**src/rtl/shift_pkg.sv**
```systemverilog
// Shared definitions for the shift arbiter: op and port encodings plus
// the result-register state type.
package shift_pkg;

  localparam int  DATA_W  = 32;
  localparam int  SHAMT_W = 5;

  localparam logic OP_SLL   = 1'b0;
  localparam logic OP_SRA   = 1'b1;

  localparam logic PORT_ALU = 1'b0;
  localparam logic PORT_MD  = 1'b1;

  typedef enum logic {
    EMPTY = 1'b0,
    FULL  = 1'b1
  } res_state_e;

endpackage : shift_pkg

```
**src/rtl/shift_core_32.sv**
```systemverilog
// Combinational 32-bit logarithmic shifter: five mux stages (1/2/4/8/16),
// SLL zero-fills from bit 0, SRA fills with the original sign bit.
module shift_core_32
  import shift_pkg::*;
(
  input  logic [DATA_W-1:0]  data_i,
  input  logic [SHAMT_W-1:0] shamt_i,
  input  logic               op_i,
  output logic [DATA_W-1:0]  data_o
);

  logic              is_sra;
  logic              fill;
  logic [DATA_W-1:0] s0;
  logic [DATA_W-1:0] s1;
  logic [DATA_W-1:0] s2;
  logic [DATA_W-1:0] s3;
  logic [DATA_W-1:0] s4;

  assign is_sra = (op_i == OP_SRA);
  assign fill   = is_sra ? data_i[31] : 1'b0;

  // Each stage either passes through or shifts by its power of two; the
  // SRA direction pulls the fill bit in from the top.
  assign s0 = !shamt_i[0] ? data_i :
              is_sra      ? {fill, data_i[31:1]} :
                            {data_i[30:0], 1'b0};

  assign s1 = !shamt_i[1] ? s0 :
              is_sra      ? {{2{fill}}, s0[31:2]} :
                            {s0[29:0], 2'b00};

  assign s2 = !shamt_i[2] ? s1 :
              is_sra      ? {{4{fill}}, s1[31:4]} :
                            {s1[27:0], 4'h0};

  assign s3 = !shamt_i[3] ? s2 :
              is_sra      ? {{8{fill}}, s2[31:8]} :
                            {s2[23:0], 8'h00};

  assign s4 = !shamt_i[4] ? s3 :
              is_sra      ? {{16{fill}}, s3[31:16]} :
                            {s3[15:0], 16'h0000};

  assign data_o = s4;

endmodule : shift_core_32

```
**src/rtl/shift_arbiter.sv**
```systemverilog
// Two-port round-robin front end to a shared shift core, with a single
// registered result stage that supports backpressure.
module shift_arbiter
  import shift_pkg::*;
#(
  parameter int TAG_W = 4
) (
  input  logic               clock,
  input  logic               reset,

  input  logic               req0_valid,
  output logic               req0_ready,
  input  logic [DATA_W-1:0]  req0_data,
  input  logic [SHAMT_W-1:0] req0_shamt,
  input  logic               req0_op,
  input  logic [TAG_W-1:0]   req0_tag,

  input  logic               req1_valid,
  output logic               req1_ready,
  input  logic [DATA_W-1:0]  req1_data,
  input  logic [SHAMT_W-1:0] req1_shamt,
  input  logic               req1_op,
  input  logic [TAG_W-1:0]   req1_tag,

  output logic               out_valid,
  input  logic               out_ready,
  output logic [DATA_W-1:0]  out_data,
  output logic               out_id,
  output logic [TAG_W-1:0]   out_tag
);

  res_state_e         state_q, state_d;
  logic               last_grant_q, last_grant_d;
  logic [DATA_W-1:0]  data_q, data_d;
  logic               id_q, id_d;
  logic [TAG_W-1:0]   tag_q, tag_d;

  logic               can_accept;
  logic               grant0;
  logic               grant1;
  logic               accept;
  logic               sel_port;
  logic [DATA_W-1:0]  sel_data;
  logic [SHAMT_W-1:0] sel_shamt;
  logic               sel_op;
  logic [TAG_W-1:0]   sel_tag;
  logic [DATA_W-1:0]  shift_out;

  // A draining result frees the register in the same cycle it is taken.
  assign can_accept = (state_q == EMPTY) || out_ready;

  // Contested cycles go to the port that did not win last time.
  assign grant0 = req0_valid && (!req1_valid || (last_grant_q == PORT_MD));
  assign grant1 = req1_valid && (!req0_valid || (last_grant_q == PORT_ALU));

  assign req0_ready = grant0 && can_accept;
  assign req1_ready = grant1 && can_accept;
  assign accept     = req0_ready || req1_ready;

  assign sel_port  = grant1 ? PORT_MD : PORT_ALU;
  assign sel_data  = grant1 ? req1_data  : req0_data;
  assign sel_shamt = grant1 ? req1_shamt : req0_shamt;
  assign sel_op    = grant1 ? req1_op    : req0_op;
  assign sel_tag   = grant1 ? req1_tag   : req0_tag;

  shift_core_32 u_core (
    .data_i  (sel_data),
    .shamt_i (sel_shamt),
    .op_i    (sel_op),
    .data_o  (shift_out)
  );

  // Result register next state; data is held (not cleared) when it drains.
  always_comb begin
    state_d      = state_q;
    last_grant_d = last_grant_q;
    data_d       = data_q;
    id_d         = id_q;
    tag_d        = tag_q;
    if (accept) begin
      state_d      = FULL;
      last_grant_d = sel_port;
      data_d       = shift_out;
      id_d         = sel_port;
      tag_d        = sel_tag;
    end else if (out_ready) begin
      state_d      = EMPTY;
    end
  end

  // last_grant resets to port 1 so port 0 wins the first contest.
  always_ff @(posedge clock or posedge reset) begin
    if (reset) begin
      state_q      <= EMPTY;
      last_grant_q <= PORT_MD;
      data_q       <= '0;
      id_q         <= PORT_ALU;
      tag_q        <= '0;
    end else begin
      state_q      <= state_d;
      last_grant_q <= last_grant_d;
      data_q       <= data_d;
      id_q         <= id_d;
      tag_q        <= tag_d;
    end
  end

  assign out_valid = (state_q == FULL);
  assign out_data  = data_q;
  assign out_id    = id_q;
  assign out_tag   = tag_q;

endmodule : shift_arbiter

```
**config.mk**
```make
export PLATFORM = ihp-sg13g2
export DESIGN_NAME = shift_arbiter
export DESIGN_NICKNAME = d
export VERILOG_FILES = /design/src/rtl/shift_pkg.sv /design/src/rtl/shift_core_32.sv /design/src/rtl/shift_arbiter.sv
export SDC_FILE = /design/constraint.sdc
export NUM_CORES = 1
export LEC_CHECK = 0
export BUFFER_PORTS_ARGS = -buffer_cell sg13g2_buf_2
export CAP_MARGIN = 15
export CORE_ASPECT_RATIO = 1.5
export CORE_MARGIN = 20
export CORE_UTILIZATION = 45
export CTS_CLUSTER_SIZE = 7
export DETAILED_ROUTE_END_ITERATION = 6
export GPL_TIMING_DRIVEN = 0
export PLACE_DENSITY_LB_ADDON = 0.1
export SLEW_MARGIN = 20
export SYNTH_ARGS = -nofsm -noshare
export SYNTH_HDL_FRONTEND = slang
export SYNTH_SLANG_ARGS = --single-unit
```
**constraint.sdc**
```tcl
create_clock -name clock -period 3.65 [get_ports clock]
set_input_delay 0 -clock clock [delete_from_list [all_inputs] [get_ports clock]]
set_output_delay 0 -clock clock [all_outputs]
set_load 0.02 [all_outputs]
```
# Yosys cells after proc, flatten, opt, wreduce, memory -nomap -nowiden
# Index checks and enable logic that the tools add are counted.
dict set report op_classes {
  add_sub_neg 0
  n_mul 0
  div_mod_pow 0
  magnitude_cmp 0
  eq_ne 0
  shift 0
  n_mux 18
  bitwise 2
  reduce_logical 11
}
# operator n
set ops {}
lappend ops {{32-bit 2-to-1 mux} 11}
lappend ops {{1-bit 2-to-1 mux} 5}
lappend ops {{5-bit 2-to-1 mux} 1}
lappend ops {{1-bit logical AND} 4}
lappend ops {{1-bit logical OR} 4}
lappend ops {{4-bit 2-to-1 mux} 1}
lappend ops {{1-bit logical NOT} 2}
lappend ops {{1-bit inverter} 2}
lappend ops {{2-bit nonzero test} 1}
dict set report totals {
  register_bits 39
  latch_bits 0
  mem_bits_rw 0
  mem_bits_ro 0
  output_inout_bits 40
  memories 0
}

# Depth between registers and ports, before layout
# Gate-level depths: netlist of the first run.
dict set report depth {
  depth_word 15
  mapped_depth 14
}

# Hierarchy
# From an unflattened synthesis of the first run, not the netlist that was laid out.
dict set report hier_totals {
  hier_cells 940
  hier_area_um2 12112.0
}
# mod instances cells_each area_each_um2
set modules_own_cells {}
lappend modules_own_cells {shift_core_32 1 782 8314.5}
lappend modules_own_cells {shift_arbiter 1 158 3797.5}

# Worst setup path before layout of the first run
# Ideal clock, no wire load.
dict set report synth_timing {
  path_kind {reg-to-reg}
  from {reg last_grant_q}
  to {reg data_q[27] (netlist: out_data[27])}
  arrival_time_ps 1406
  required_ps 3511
  setup_slack_ps 2106
  path_stages_with_launch 12
  n_path_buf 2
  period_less_slack_ps 1544
  path_cell_list {dfrbpq_1 nand2b_1 buf_8 nand2_2 buf_4 mux2_1 a221oi_1 nand2b_1 o21ai_1 a21oi_1 a22oi_1 a221oi_1}
}
dict set report synth_between {
  elab_chain_len 14
  elab_cells_between_ends 22
}
# item line
set synth_rtl {}
lappend synth_rtl {{start, declared} shift_arbiter.sv:33} ;# logic last_grant_q, last_grant_d;
lappend synth_rtl {{start signal, assigned} shift_arbiter.sv:101} ;# last_grant_q <= last_grant_d;
lappend synth_rtl {{1-bit inverter} shift_arbiter.sv:54} ;# assign grant1 = req1_valid && (!req0_valid || (last_grant_q == PORT_ALU));
lappend synth_rtl {{1-bit logical OR} shift_arbiter.sv:54}
lappend synth_rtl {{1-bit logical AND} shift_arbiter.sv:54}
lappend synth_rtl {{32-bit 2-to-1 mux / 1-bit 2-to-1 mux (equally long branches)} {shift_arbiter.sv:61, shift_arbiter.sv:63}}
lappend synth_rtl {{32-bit 2-to-1 mux} shift_core_32.sv:26} ;# is_sra ? {fill, data_i[31:1]} :
lappend synth_rtl {{32-bit 2-to-1 mux} shift_core_32.sv:25} ;# assign s0 = !shamt_i[0] ? data_i :
lappend synth_rtl {{32-bit 2-to-1 mux} shift_core_32.sv:30} ;# is_sra ? {{2{fill}}, s0[31:2]} :
lappend synth_rtl {{32-bit 2-to-1 mux} shift_core_32.sv:29} ;# assign s1 = !shamt_i[1] ? s0 :
lappend synth_rtl {{32-bit 2-to-1 mux} shift_core_32.sv:34} ;# is_sra ? {{4{fill}}, s1[31:4]} :
lappend synth_rtl {{32-bit 2-to-1 mux} shift_core_32.sv:33} ;# assign s2 = !shamt_i[2] ? s1 :
lappend synth_rtl {{32-bit 2-to-1 mux} shift_core_32.sv:38} ;# is_sra ? {{8{fill}}, s2[31:8]} :
lappend synth_rtl {{32-bit 2-to-1 mux} shift_core_32.sv:37} ;# assign s3 = !shamt_i[3] ? s2 :
lappend synth_rtl {{32-bit 2-to-1 mux} shift_core_32.sv:42} ;# is_sra ? {{16{fill}}, s3[31:16]} :
lappend synth_rtl {{32-bit 2-to-1 mux} shift_core_32.sv:41} ;# assign s4 = !shamt_i[4] ? s3 :
lappend synth_rtl {{end signal, assigned} shift_arbiter.sv:102} ;# data_q <= data_d;
lappend synth_rtl {{end, declared} shift_arbiter.sv:34} ;# logic [DATA_W-1:0] data_q, data_d;
# Several ways; a longest one is shown, not always the timed one.
# A chain may end at the register's enable or synchronous reset.

# Final worst setup path of the first run
dict set report layout_timing {
  from {reg last_grant_q}
  to {reg data_q[4] (netlist: out_data[4])}
}
# The elaborated chain is that of the path after synthesis.

==> summary.md, run 1 <==
| Metric | Value |
|---|---|
| Outcome | completed |
| Total CTS buffers | 9 |
| Register-to-Register Setup Slack | 0.66 ns |
| Layout Skew | 0.00463 ns |
| Post-layout instance area | 0.0152 mm^2 |
| RSZ-0062 raised after global routing | no |
| Via Count | 10719 |
| Top delay family on crit path | buffers and inverters |
| Required @ worst endpoint | 3.69 ns |
| WP data arrival | 3.03 ns |
| Drt total wl | 58.5 mm |
| Crit path from | last_grant_q$_DFFE_PP1P_ |
| Initial Util | 0.465 |
| Worst vdd ir | 0.00230 V |
| Crit path depth | 17 |
| Max-fanout violation count | 0 |
| Synth Flop Type | dfrbpq_1 |
| Clock buffer depth | 2 |
| Clk Tree Root Cell | buf_8 |
| Worst setup SP type | register |
| CP max FO | 8 |
| DRT Pass-1 Iters | 5 |
| Wire per inst | 44.2 um |
| Initial antenna violation count | 0 |
| Slew Viols, Final | 0 |
| Crit path to | out_data[4]$_DFFE_PP0P_ |
| Grt ovf | 0 |
| Share of post-route cells with drive strength above 1 | 0.169 |
| Worst path cell trace | nand2b_1 -> buf_8 -> buf_8 -> buf_1 -> nand2_2 -> nand2_2 -> buf_4 -> buf_1 -> buf_4 -> buf_1 -> buf_2 -> buf_1 -> nor3_1 -> nor3_1 -> a21oi_1 -> a221oi_1 -> o21ai_1 |
| CTS tree | built |
| FMAX | 334 MHz |
| Maxcap violations | 0 |
| P_leak | 0.885 uW |
| DP HPWL | 49.8 mm |
| Vias in the first global route | 10198 |
| Largest net degree at the start of global routing | 9 |
| FF-to-FF Start | last_grant_q$_DFFE_PP1P_ |
| Pwr dens | 160 mW/mm^2 |
| First-pass GRT wire length | 82.0 mm |
| Cell Area, Placed | 0.0150 mm^2 |
| DP Cell Count | 1312 |
| Commonest non-fill, non-tap cell in the layout | buf_2 |
| Clock sinks | 39 |
| Slew @ Worst Pin | 0.489 ns |
| # IOs | 129 |
| 1st-iter DRT viols | 1363 |
| R2R cell count | 17 |
| Relative slew margins | 0.805 |
| Die area | 0.0450 mm^2 |
| WP buf/inv | 9 |
| Clock-pin slew on the worst setup and hold paths | 0.03 ns |
| YS warnings | 1 |
| Setup tns final | 0 ns |
| Post-route insts no fill | 1322 |
| Minimum clock period | 2.99 ns |
| Syn Inst Count | 1098 |
| CP endpoint kind | register |
| Simple-gate share of the synthesized area | 0.287 |
| Yosys cell types | 34 |
| Post-route antenna net violation count | 0 |
| CORE AREA | 0.0285 mm^2 |
| Buffers on Ports | 115 |
| Worst min path class | input pin to register |
| Final setup vio count | 0 |
| Hold_sp | req0_tag[0] |
| # nets final | 1412 |
| # fillers | 1827 |
| Metal2 wire length | 21.9 mm |
| Gr usage total | 0.170 |
| Largest family of logic cells by synthesized area | simple AND/OR/NAND/NOR gates |
| Synthesis-to-layout area growth | 14.9% |
| Critical path class | register to register |
| Syn Std Cell Area | 0.0132 mm^2 |
| Max layer used | Metal5 |
| Well Taps | 0 |
| Row count | 54 |
| Compound-Gate Fraction of Synth Area | 0.280 |
| Register area share after synthesis | 0.144 |
| Clock Latency Late Sink | 0.17 ns |
| Yosys reg bits | 39 |
| Cts repair resizes | 0 |
| CP most frequent cell | buf_1 |
| H-tree depth | 3 |
| Syn nets | 1187 |
| XOR/XNOR share of the synthesized area | 0 |
| Post-Syn Area per Cell | 12.1 um^2 |
| Die height | 250 um |
| Routability-driven placement congestion ratio | 0.607 |
| CP max stage cell | buf_1 |
| Via density | 8.11 |
| Post-synthesis mux area share | 0.178 |
| Crit share post-route | 0.820 |
| CTS Hold Bufs | 0 |
| Number of diodes | 0 |
| Metal4 WL post-DR | 15.1 mm |
| DRC viols | 0 |
| Most frequent cells in the layout | buf_2 (170), buf_1 (131), a21oi_1 (122), mux2_1 (103), o21ai_1 (100) |
| Reg2reg end | out_data[4]$_DFFE_PP0P_ |
| Worst path max stage delay | 0.26 ns |
| WL Metal3 | 21.2 mm |
| Count of final hold-check violations | 0 |
| Die width | 180 um |
| Setup bufs post-CTS | 0 |
how the worst min path moves through the flow:
stage / endpoint / slack [ns] / cells after the start
floorplan: out_tag[0]$_DFFE_PP0P_ / 0.13 / 2
global placement: out_tag[0]$_DFFE_PP0P_ / 0.19 / 3
detailed placement: out_tag[0]$_DFFE_PP0P_ / 0.20 / 3
CTS: out_tag[0]$_DFFE_PP0P_ / 0.01 / 3
global route: out_tag[0]$_DFFE_PP0P_ / 0.01 / 3
finish: out_tag[0]$_DFFE_PP0P_ / 0.03 / 3
sequential cells by signal (all words and copies together), names as in the netlist:
| register | count |
|---|---|
| out_valid | 1 |
| out_id | 1 |
| out_data | 32 |
| last_grant_q | 1 |
| out_tag | 4 |
layer usage:
layer,vias to the layer above,track usage
Metal1,4508,-
Metal2,4963,0.410
Metal3,1181,0.208
Metal4,67,0.103
Metal5,-,0
per-stage QoR:
step | setup WS, ns | utilization | total power (uW) | hold slack (ns)
floorplan | 2.11 | - | 1560 | 0.129
global placement | 1.47 | 0.501 | 2010 | 0.194
detailed placement | 0.796 | 0.526 | 2090 | 0.197
CTS | 0.772 | 0.534 | 2390 | 0.0122
global route | 0.528 | 0.534 | 2530 | 0.0103
finish | 0.658 | 0.534 | 2430 | 0.0264
Yosys cell counts (all sizes together), types with 20 or more instances:
| cell type | n | area share |
|---|---|---|
| a22oi | 56 | 0.046 |
| nor3 | 52 | 0.036 |
| or2 | 20 | 0.014 |
| dfrbpq | 39 | 0.14 |
| inv | 37 | 0.015 |
| nand2 | 97 | 0.054 |
| and2 | 33 | 0.023 |
| mux2 | 103 | 0.14 |
| a221oi | 59 | 0.065 |
| a21oi | 125 | 0.087 |
| nand3 | 38 | 0.026 |
| o21ai | 100 | 0.068 |
| buf | 119 | 0.095 |
| nand2b | 40 | 0.027 |
| nor2 | 70 | 0.039 |
| nor2b | 34 | 0.024 |
cells by family (layout without fill, tap and decap cells):
family,after synthesis,in the layout
AND/OR/NAND/NOR,432,432
multiplexers,116,116
flip-flops,39,39
AO/OA/AOI/OAI,355,355
buffers and inverters,156,380
layout make-up:
class / instances / area (um^2) / share of cell area
sequential: 39 / 1910 / 0.125
inverter: 37 / 203 / 0.0133
buffer: 119 / 1260 / 0.0827
multi-input combinational: 903 / 9870 / 0.648
timing repair buffer: 214 / 1760 / 0.116
clock buffer: 9 / 212 / 0.0139
clock inverter: 1 / 5.44 / 0.000357
worst reg2reg max path, stage delays in order, from the launching register on:
cell      delay (ns)
dfrbpq_1        0.22
nand2b_1        0.11
buf_8           0.09
buf_8           0.08
buf_1           0.25
nand2_2         0.19
nand2_2         0.11
buf_4           0.13
buf_1           0.26
buf_4           0.19
buf_1           0.23
buf_2           0.18
buf_1           0.23
nor3_1          0.10
nor3_1          0.11
a21oi_1         0.14
a221oi_1        0.18
o21ai_1         0.07
power by group:
group	internal, uW	switching (uW)	total, uW
clock	181	108	290
sequential	725	36.1	761
combinational	497	880	1380
total	1400	1020	2430
Power figures use the tool's default switching activity.
==> run 2: changes to the inputs <==
- clock period: 3.65 -> 2.5 ns (I/O delays scaled with it)
==> summary.md, run 2 (synthesis results as in run 1) <==
| Metric | Value |
|---|---|
| Outcome | completed |
| DP HPWL | 49.8 mm |
| Grt ovf | 0 |
| CTS tree | built |
| Register area | 0.00191 mm^2 |
| Max reg flops | 32 |
| Most frequent cells in the layout | buf_2 (193), a21oi_1 (119), buf_1 (117), mux2_1 (103), o21ai_1 (100) |
| FMAX | 405 MHz |
| Final setup vio count | 0 |
| Drt total wl | 58.8 mm |
| Number of diodes | 0 |
| Die area | 0.0450 mm^2 |
| Relative slew margins | 0.793 |
| Critical path class | input pin to register |
| WP data arrival | 2.49 ns |
| Clock-pin slew on the worst setup and hold paths | 0.03 ns |
| Share of post-route cells with drive strength above 1 | 0.194 |
| Vias in the first global route | 10233 |
| DRC viols | 0 |
| CTS Hold Bufs | 0 |
| Clk Tree Root Cell | buf_8 |
| Slew Viols, Final | 0 |
| Clock Latency Late Sink | 0.17 ns |
| Slew @ Worst Pin | 0.518 ns |
| Commonest non-fill, non-tap cell in the layout | buf_2 |
| Post-route antenna net violation count | 0 |
| P_leak | 0.874 uW |
| Clock buffer depth | 2 |
| Clock sinks | 39 |
| Required @ worst endpoint | 2.52 ns |
| Initial antenna violation count | 0 |
| Worst vdd ir | 0.00433 V |
| Row count | 54 |
| Pre-CTS WS | -0.354 ns |
| CP endpoint kind | register |
| Synthesis-to-layout area growth | 16.9% |
| Layout Skew | 0.00471 ns |
| H-tree depth | 3 |
| DRT Pass-1 Iters | 5 |
| # fillers | 1819 |
| Largest net degree at the start of global routing | 9 |
| # nets final | 1428 |
| First-pass GRT wire length | 82.1 mm |
| Die height | 250 um |
| Crit share post-route | 0.988 |
| Initial Util | 0.465 |
| Wire per inst | 43.9 um |
| CP max FO | 8 |
| Buffers on Ports | 115 |
| Final setup margin | 0.0304 ns |
| Max-fanout violation count | 0 |
| CORE AREA | 0.0285 mm^2 |
| Via Count | 10770 |
| Worst setup SP type | input pin |
| Pwr dens | 233 mW/mm^2 |
| Worst min path class | input pin to register |
| # IOs | 129 |
| 1st-iter DRT viols | 1396 |
| Hold WS | 0.0260 ns |
| Area occupied by multi-input gates | 0.00991 mm^2 |
| Total CTS buffers | 9 |
| Via density | 8.05 |
| Minimum clock period | 2.47 ns |
| Count of final hold-check violations | 0 |
| Routability-driven placement congestion ratio | 0.607 |
| Die width | 180 um |
| Well Taps | 0 |
| Gr usage total | 0.170 |
| Maxcap violations | 0 |
run 2: changes by cell type in the layout (fill, tap and decap cells not counted):
cell,delta
a21oi_1,-3
a21oi_2,+3
buf_1,-14
buf_2,+23
buf_4,+5
buf_8,+2
nand2_1,-2
nand2_2,+2
nor4_1,-1
nor4_2,+1
run 2: worst paths after layout:
| check | to | cells after the start | from | slack (ns) |
|---|---|---|---|---|
| worst max register to register | out_data[20]$_DFFE_PP0P_ | 15 | last_grant_q$_DFFE_PP1P_ | 0.09 |
| min in group asynchronous | out_data[9]$_DFFE_PP0P_ | 3 | reset | 0.27 |
| worst min-delay path | out_tag[0]$_DFFE_PP0P_ | 3 | req0_tag[0] | 0.03 |
| max in group asynchronous | out_tag[0]$_DFFE_PP0P_ | 6 | reset | 1.42 |
| worst min register to register | out_data[1]$_DFFE_PP0P_ | 2 | out_data[1]$_DFFE_PP0P_ | 0.29 |
| worst max-delay path | out_data[27]$_DFFE_PP0P_ | 14 | req1_shamt[0] | 0.03 |
run 2: per-stage QoR:
stage / cells / area [um^2] / total power (uW) / util / TNS, ns
2_1_floorplan: 1098 / 13200 / 2270 / - / 0
3_3_place_gp: 1213 / 14300 / 2940 / 0.501 / 0
3_5_place_dp: 1312 / 15000 / 3050 / 0.526 / -3.66
4_1_cts: 1327 / 15300 / 3510 / 0.537 / 0
5_1_grt: 1338 / 15500 / 3750 / 0.543 / -0.000271
6_report: 1338 / 15500 / 3610 / 0.543 / 0
run 2: routing by layer:
| metal | GRT usage | wire length (um) |
|---|---|---|
| Metal2 | 0.410 | 22300 |
| Metal3 | 0.208 | 21000 |
| Metal4 | 0.104 | 15100 |
| Metal5 | 0 | 395 |
run 2: final cells by class:
class                   count  share of cell area
multi-input cells         903               0.640
repair buffers            230               0.128
flip-flops and latches     39               0.123
plain buffers             119              0.0817
clock buffers               9              0.0137
inverters                  37              0.0131
clock inverters             1            0.000351
run 2: report_power, final:
part	total (uW)	switching (uW)	internal, uW
Sequential	1110	53.5	1060
Combinational	2070	1300	769
Clock	424	158	265
run 2: critical path, stage by stage:
cell	delay [ns]
buf_4	0.10
buf_8	0.10
buf_1	0.26
buf_2	0.17
buf_1	0.28
buf_2	0.19
buf_1	0.27
nand3_1	0.14
mux2_1	0.17
a22oi_1	0.17
o21ai_1	0.09
a21oi_1	0.17
a22oi_1	0.18
a221oi_1	0.18
run 2: timing repair:
| item | 4_1_cts | 5_1_grt |
|---|---|---|
| setup buffers | 5 | 11 |
| pin swaps | 3 | 8 |
| endpoints found under the setup margin | 26 | 31 |
| gates resized for setup | 12 | 21 |
